### src/rtl/shift_tx.sv
// shift_tx: LSB-first parallel-to-serial transmitter; define SHIFT_TX_PARITY_EN to append an XOR parity bit
module shift_tx #(
  parameter int WIDTH = 4
) (
  input  logic             clk,
  input  logic             rst,
  input  logic             load_valid,
  input  logic [WIDTH-1:0] load_data,
  output logic             load_ready,
  output logic             sout,
  output logic             sout_valid,
  output logic             busy,
  output logic             done
);
  localparam int CW = (WIDTH > 1) ? $clog2(WIDTH) : 1;
`ifdef SHIFT_TX_PARITY_EN
  typedef enum logic [1:0] {IDLE, SHIFT, PARITY} state_t;
  logic r_par;
`else
  typedef enum logic {IDLE, SHIFT} state_t;
`endif
  state_t           r_state, w_next;
  logic [WIDTH-1:0] r_shreg;
  logic [CW-1:0]    r_cnt;
  logic             r_armed;
  logic             w_accept, w_last;
  assign w_accept = load_valid & load_ready;
  assign w_last   = r_cnt == CW'(WIDTH - 1);
  // state register
  always_ff @(posedge clk or negedge rst)
    if (!rst) r_state <= IDLE;
    else      r_state <= w_next;
  // shift register, bit counter and the ready gate that opens one edge after reset release
  always_ff @(posedge clk or negedge rst)
    if (!rst) begin
      r_shreg <= '0;
      r_cnt   <= '0;
      r_armed <= 1'b0;
`ifdef SHIFT_TX_PARITY_EN
      r_par   <= 1'b0;
`endif
    end else begin
      r_armed <= 1'b1;
      if (w_accept) begin
        r_shreg <= load_data;
        r_cnt   <= '0;
`ifdef SHIFT_TX_PARITY_EN
        r_par   <= ^load_data;
`endif
      end else if (r_state == SHIFT) begin
        r_shreg <= {1'b0, r_shreg[WIDTH-1:1]};
        r_cnt   <= w_last ? r_cnt : r_cnt + 1'b1;
      end
    end
  // next-state logic
  always_comb begin
`ifdef SHIFT_TX_PARITY_EN
    w_next = (r_state == IDLE)  ? (w_accept ? SHIFT : IDLE) :
             (r_state == SHIFT) ? (w_last ? PARITY : SHIFT) : IDLE;
`else
    w_next = (r_state == IDLE) ? (w_accept ? SHIFT : IDLE) : (w_last ? IDLE : SHIFT);
`endif
  end
  // outputs decoded from state
  always_comb begin
    load_ready = (r_state == IDLE) & r_armed;
    busy       = r_state != IDLE;
    sout_valid = r_state != IDLE;
`ifdef SHIFT_TX_PARITY_EN
    sout       = (r_state == SHIFT) ? r_shreg[0] : (r_state == PARITY) ? r_par : 1'b0;
    done       = r_state == PARITY;
`else
    sout       = (r_state == SHIFT) & r_shreg[0];
    done       = (r_state == SHIFT) & w_last;
`endif
  end
endmodule

### config.mk
export PLATFORM = ihp-sg13g2
export DESIGN_NAME = shift_tx
export DESIGN_NICKNAME = d
export VERILOG_FILES = /design/src/rtl/shift_tx.sv
export SDC_FILE = /design/constraint.sdc
export NUM_CORES = 1
export LEC_CHECK = 0
export ABC_AREA = 0
export BUFFER_PORTS_ARGS = -buffer_cell sg13g2_buf_4
export CORE_AREA = 24 24 87 90
export CTS_CLUSTER_SIZE = 6
export DETAILED_ROUTE_END_ITERATION = 6
export DIE_AREA = 0 0 111 114
export GPL_TIMING_DRIVEN = 0
export PLACE_DENSITY = 0.3
export SYNTH_ARGS = -nofsm -noshare
export SYNTH_HDL_FRONTEND = slang
export SYNTH_SLANG_ARGS = --single-unit
### constraint.sdc
create_clock -name clk -period 0.8 [get_ports clk]
set_clock_uncertainty 0.1 [all_clocks]
set_input_delay 0 -clock clk [delete_from_list [all_inputs] [get_ports clk]]
set_output_delay 0 -clock clk [all_outputs]
set_load 0.005 [all_outputs]
* Word level (Yosys, flattened, before mapping)
Cells that the tools add are included.
** Cells by class
- Equality and inequality tests :: 2
- Mux-type cells :: 8
- Order comparisons :: 0
- Reductions and logical operators :: 2
- Bitwise logic cells :: 5
- Shift operators :: 0
- Multipliers :: 0
- Divide/modulo/power cells :: 0
- Add/sub/neg operators :: 1
** Operators by type and width (number)
- $mux W4 :: 2
- $mux W2 :: 3
- $and A1 B1 Y1 :: 4
- $mux W1 :: 3
- $add A2 B1 Y2 const B :: 1
- $eq A2 B2 Y1 const B :: 1
- $ne A2 B2 Y1 const B :: 1
- $reduce_and A2 Y1 :: 1
- $reduce_bool A2 Y1 :: 1
- $not A1 Y1 :: 1
** Word-level totals
- Bits in writable memories :: 0
- Bits in latches :: 0
- Output and inout bits :: 5
- Memories kept :: 0
- Bits in registers :: 8
- Memory bits (read-only) :: 0

* Longest topological paths before layout
Gate-level depths: netlist of run 1.
- Word-level depth :: 5
- Depth in mapped cells :: 4
- Gate-level depth less buffers :: 3

* Worst setup path after synthesis of run 1
OpenSTA, ideal clock, no wires.
- Path kind :: register to register
- Start :: reg r_armed
- End :: reg r_shreg[1]
- Setup slack :: 59 ps
- Stages on the path, launching flop included :: 4
- Arrival :: 519 ps
- Cell sequence :: dfrbpq_1 nand2_2 mux2_1 mux2_1
** Between the ends
- Word-level cells in the longest chain between the ends :: 3
- Elaborated cells on any way between the ends :: 4
** RTL lines
- start, declared :: RTL line 25 : logic r_armed;
- start signal, assigned :: RTL line 38 : r_armed <= 1'b0;
- start signal, assigned :: RTL line 43 : r_armed <= 1'b1;
- $and A1 B1 Y1 (*) :: RTL line 66 : load_ready = (r_state == IDLE) & r_armed;
- $and A1 B1 Y1 (*) :: RTL line 27 : assign w_accept = load_valid & load_ready;
- $mux W4 / $reduce_bool A2 Y1 (equally long branches)
- end signal, assigned :: RTL line 45 : r_shreg <= load_data;
- end signal, assigned :: RTL line 51 : r_shreg <= {1'b0, r_shreg[WIDTH-1:1]};
- end, declared :: RTL line 23 : logic [WIDTH-1:0] r_shreg;
Mark *: on every way between the ends. The rest lies on a longest branch, timed or not.
A chain may end at the register's enable or synchronous reset.

* Worst setup path after layout of run 1
- Start :: reg r_armed
- End :: reg r_shreg[0]
Same word-level chain as after synthesis.

==> results of run 1 <==
power breakdown:
group / internal, µW / switching [µW]
combinational: 304 / 175
clock: 74.2 / 85.2
sequential: 762 / 61.6
total: 1140 / 322
state kept, by name (all words and copies together) (netlist names):
register,flops
r_shreg,4
r_cnt,2
busy,1
r_armed,1
final cells by class:
cell class,instances,area share
Multi-Input combinational cell,21,0.260
Clock buffer,3,0.0289
Timing Repair Buffer,18,0.270
Tie cell,1,0.00771
Buffer,1,0.00771
Sequential cell,8,0.420
Inverter,1,0.00578
cells in the mapped netlist:
| library cell | n |
|---|---|
| nand3_1 | 1 |
| tiehi | 1 |
| a21o_1 | 1 |
| nand2_1 | 3 |
| buf_1 | 1 |
| a21oi_1 | 3 |
| nand2_2 | 1 |
| dfrbpq_1 | 8 |
| and2_1 | 1 |
| inv_1 | 1 |
| buf_2 | 1 |
| nor2_1 | 4 |
| mux2_1 | 6 |
| nor2b_1 | 1 |
worst min-delay path by stage:
stage / from / endpoint / depth (start not counted)
after floorplan: rst / busy / 0
after CTS: load_data[2] / r_shreg[2] / 3
after global placement: load_data[3] / r_shreg[3] / 3
final: load_valid / r_cnt[1] / 4
after detailed placement: load_data[3] / r_shreg[3] / 3
after global routing: load_data[2] / r_shreg[2] / 3
per-layer routing:
metal | wire [µm] | part of all wire | global-route usage | up-vias
Metal1 | - | - | - | 154
Metal2 | 619 | 0.46 | 0.0324 | 134
Metal3 | 740 | 0.54 | 0.0338 | 0
Metal4 | 0 | 0 | 0 | 0
Metal5 | 0 | 0 | 0 | -
stage by stage:
stage                     utilization  TNS (ps)  power (µW)  cells  worst slack [ps]
after floorplan                     -         0        1040     33              59.3
after global placement          0.215     -9.38        1220     44             -4.05
after detailed placement        0.217      -617        1250     45              -127
after global routing            0.248     -82.6        1550     53             -39.1
final                           0.248         0        1460     53              8.99
after CTS                       0.245         0        1480     52              1.91
worst max-delay path: stages (launching register included):
cell and delay (ps):
dfrbpq_2 200, nand2_2 110, mux2_1 150, mux2_1 110
logic make-up (layout without fill, tap and decap cells):
| kind of cell | Yosys count | after routing |
|---|---|---|
| mux | 6 | 6 |
| compound gates | 4 | 4 |
| buf+inv | 3 | 23 |
| flops | 8 | 8 |
| simple gates | 11 | 11 |
| other cells | 1 | 1 |
repair_timing:
item,in CTS,in global routing
setup endpoints to repair,9,4
gates cloned,0,0
setup buffers,2,1
resized for setup,6,1
endpoints found under the hold margin,9,0
hold buffers,3,0
pin swaps,1,1
cell usage in the layout (no fill, tap or decap):
cell type,count
buf_8,1
dfrbpq_2,2
mux2_1,6
dlygate4sd3_1,3
nand2_1,2
a21o_1,1
nand2_2,2
buf_2,3
nor2_1,3
and2_1,1
dfrbpq_1,6
tiehi,1
inv_1,1
buf_1,4
nor2_2,1
nor2b_1,1
a21oi_1,3
buf_4,11
nand3_1,1
==> results.txt, run 1 <==
status - complete, no violations
# port buffers - 11
vias in the first global route - 327
simple-gate area share of the yosys netlist - 0.135
P&R area growth vs syn - 43.0%
max-fanout violation count - 0
initial DRC count - 12
startpoint types - flip-flop
Worst Path Max Fanout - 6
Routed WL - 1.36 mm
cts bufs inserted - 3
crit path capture type - flip-flop
Via density - 5.43
# rows - 16
RSZ-0062 raised after global routing - true
Fillers - 275
minimum clock period - 791 ps
Peak VDD IR - 7.33 mV
Clock transition at path regs - 50 ps
pwr/cell area - 1550 nW/µm²
Mapped Cells - 33
Critical Path AT - 730 ps
All-Layer GR Usage - 0.0167
latest clock arrival within the worst-skew pair - 150 ps
DR DRC count - 0
gp weighted congestion - 0.506
P_leak - 0.183 µW
top cells by area, synth - dfrbpq_1 (60%), mux2_1 (17%), nor2_1 (4.4%), a21oi_1 (4.1%), nand2_1 (3.3%)
Peak Freq - 1260 MHz
Starting Density - 0.173
R2R Path End - r_shreg[0]
Max Slew Vio Count - 0
area occupied by multi-input gates - 245 µm²
worst endpoint required time - 740 ps
final setup fails - 0
dominant cell type by area after synthesis - dfrbpq_1
routed length per instance - 25.7 µm
via count - 288
reg2reg start - r_armed
Hold Path Class - in2reg
CTS tree - built
Netlist cell types - 14
Antenna diodes - 0
max-cap violation count - 0
initial antenna violation count - 0
final instance area - 942 µm²
register bit total from synthesis - 8
R2R Setup Slk - 9 ps
DRT Pass-1 Iters - 2
Compound-Gate Fraction of Synth Area - 0.0606
Die Span X - 111 µm
top-area cell type share of the netlist area - 0.595
Synth Warn # - 1
CTS root buf - buf_2
XOR/XNOR share of the synthesized area - 0
nets - 62
Post-DRT Antenna Nets - 0
Max Root-Sink Buffers - 2
tapcell count - 0
worst-case hold slack - 36.1 ps
global-route wire length before repair - 2.13 mm
Die Y - 114 µm
Setup crit start - r_armed
Reg area - 396 µm²
pin count of the biggest net entering global routing - 9
H-tree depth - 1
Setup CP Type - reg2reg
R2R cell count - 3
mux contribution to synthesized area - 0.165
die area - 12700 µm²
fin crit share - 0.989
share of cells above drive strength 1 - 0.377
post-DP HPWL - 1.07 mm
I/O pin total - 12
Cell Area, Placed - 826 µm²
CORE AREA - 3800 µm²
clk sinks - 8
Netlist Area Pre-Place - 659 µm²
Slew headroom - 0.958
CP Capture Point - r_shreg[0]
endpoints failing hold - 0
worst slew pin tran - 105 ps
Avg Cell Area, Syn - 20.0 µm²
GRT overflow - 0
sequential area share after synthesis - 0.595
syn_nets - 40
largest family of logic cells by synthesized area - multiplexers
Note: power is estimated with default switching activity, not from simulation.
==> run 2, diff against run 1 <==
- CELL_PAD_IN_SITES_DETAIL_PLACEMENT: not set -> 0
- CELL_PAD_IN_SITES_GLOBAL_PLACEMENT: not set -> 1
- PLACE_DENSITY: 0.3 -> 0.36
==> run 2 against run 1 <==
Compared with the run above:
- hold slack better by 6.5 ps
- sequential power barely moved
- critical path depth unchanged
- utilization increased by 1.0 points
- fmax increased by 2.2%
- setup slack improved by 17 ps
- first-iteration DRC count fell by 50%
- non-clock buffer count up 5
==> results.txt, run 2 (synthesis results as in run 1) <==
CTS root buf - buf_2
die area - 12700 µm²
Cell Int Power - 1170 µW
Die Y - 114 µm
Post-DRT Antenna Nets - 0
initial antenna violation count - 0
worst slew pin tran - 102 ps
Routed WL - 1.36 mm
share of cells above drive strength 1 - 0.362
cell mode on critical path - mux2_1
pwr/cell area - 1530 nW/µm²
pin count of the biggest net entering global routing - 9
Cell Area, Placed - 826 µm²
RSZ-0062 raised after global routing - true
Max Root-Sink Buffers - 2
cts bufs inserted - 3
fin crit share - 0.967
endpoints failing hold - 0
Via density - 5.17
Critical Path AT - 720 ps
delay-heaviest family, CP - multiplexers
Setup CP Type - reg2reg
Hold Path Class - in2reg
most common cell after layout, fill and taps aside - buf_4
sw frac - 0.219
gp weighted congestion - 0.503
Starting Density - 0.173
P&R area growth vs syn - 48.8%
Peak VDD IR - 4.40 mV
CTS tree - built
I/O pin total - 12
commonest cells after routing, fill and taps aside - buf_4 (11), buf_1 (8), mux2_1 (6), dfrbpq_1 (6), buf_2 (4)
max-fanout violation count - 0
global-route wire length before repair - 2.05 mm
Die Span X - 111 µm
All-Layer GR Usage - 0.0168
via count - 300
sequential share of power - 0.548
Antenna diodes - 0
crit path capture type - flip-flop
register name with the most flops - r_shreg
clk sinks - 8
initial DRC count - 6
post-DP HPWL - 1.04 mm
sw power - 328 µW
final instance area - 980 µm²
Top Registers - r_shreg: 4 flops, r_cnt: 2 flops
Worst Path Max Fanout - 6
CORE AREA - 3800 µm²
Largest register FFs - 4
worst stage delay on the critical path - 200 ps
H-tree depth - 1
GRT overflow - 0
minimum clock period - 774 ps
latest clock arrival within the worst-skew pair - 150 ps
Peak Freq - 1290 MHz
# port buffers - 11
worst path bufs/invs - 0
CP max-delay cell - dfrbpq_2
DR DRC count - 0
# rows - 16
cells along the critical path - nand2_2, mux2_1, mux2_1
Core Util, Final - 0.258
nets - 67
Fillers - 273
status - complete, no violations
P_leak - 0.181 µW
Slew headroom - 0.959
Clock transition at path regs - 50 ps
clock network fraction of total power - 0.107
final setup fails - 0
tapcell count - 0
startpoint types - flip-flop
DRT Pass-1 Iters - 2
Comb pwr share - 0.345
Max Slew Vio Count - 0
routed length per instance - 23.4 µm
worst endpoint required time - 740 ps
max-cap violation count - 0
vias in the first global route - 323
## run 2: repair_timing
item	in CTS	in global routing
endpoints found under the setup margin	9	6
setup buffers	2	6
resized for setup	6	2
pin swaps	1	1
hold buffers	3	0
hold endpoints to repair	9	0
## run 2: metal layers
layer,up-vias,wire length (µm),global-route usage
Metal5,-,0,0
Metal4,0,0,0
Metal3,0,712,0.0315
Metal2,135,645,0.0359
Metal1,165,-,-
## run 2: through the flow
stage               cells  hold WS (ps)  setup TNS [ps]  setup WS [ps]  power, µW
detailed placement     45          90.2            -569           -158       1250
global placement       44          87.7           -8.50          -3.32       1220
finish                 58          42.6               0           26.1       1500
CTS                    52          39.8               0           12.1       1470
global route           58          38.9           -22.2          -9.93       1600
floorplan              33         -2.99               0           59.3       1040
## run 2: path summary, 6_finish.rpt
kind | startpoint | end | slack, ps | cells past startpoint
worst max-delay path | r_armed | r_shreg[0] | 30 | 3
worst min-delay path | load_data[2] | r_shreg[2] | 40 | 3
worst max register to register | r_armed | r_shreg[0] | 30 | 3
worst min register to register | r_shreg[3] | r_shreg[3] | 200 | 2
max in group asynchronous | rst | r_shreg[0] | 240 | 2
min in group asynchronous | rst | r_shreg[3] | 340 | 2
## run 2: final cells by class
type                       count  area, µm²  area share
timing repair buffer          23        292       0.298
multi-input combinational     21        245       0.250
sequential                     8        396       0.404
clock buffer                   3       27.2      0.0278
inverter                       1       5.44     0.00556
buffer                         1       7.26     0.00741
tie                            1       7.26     0.00741
## run 2: worst min-delay path, stage by stage
cell    delay [ps]
buf_4           60
mux2_1          90
mux2_1          90
## run 2: power by group through the flow
stage | registers [µW] | clock network (µW) | logic, µW
CTS | 824 | 166 | 482
floorplan | 807 | 0 | 236
finish | 822 | 161 | 518
global route | 837 | 183 | 577
global placement | 814 | 0 | 405
detailed placement | 821 | 0 | 427
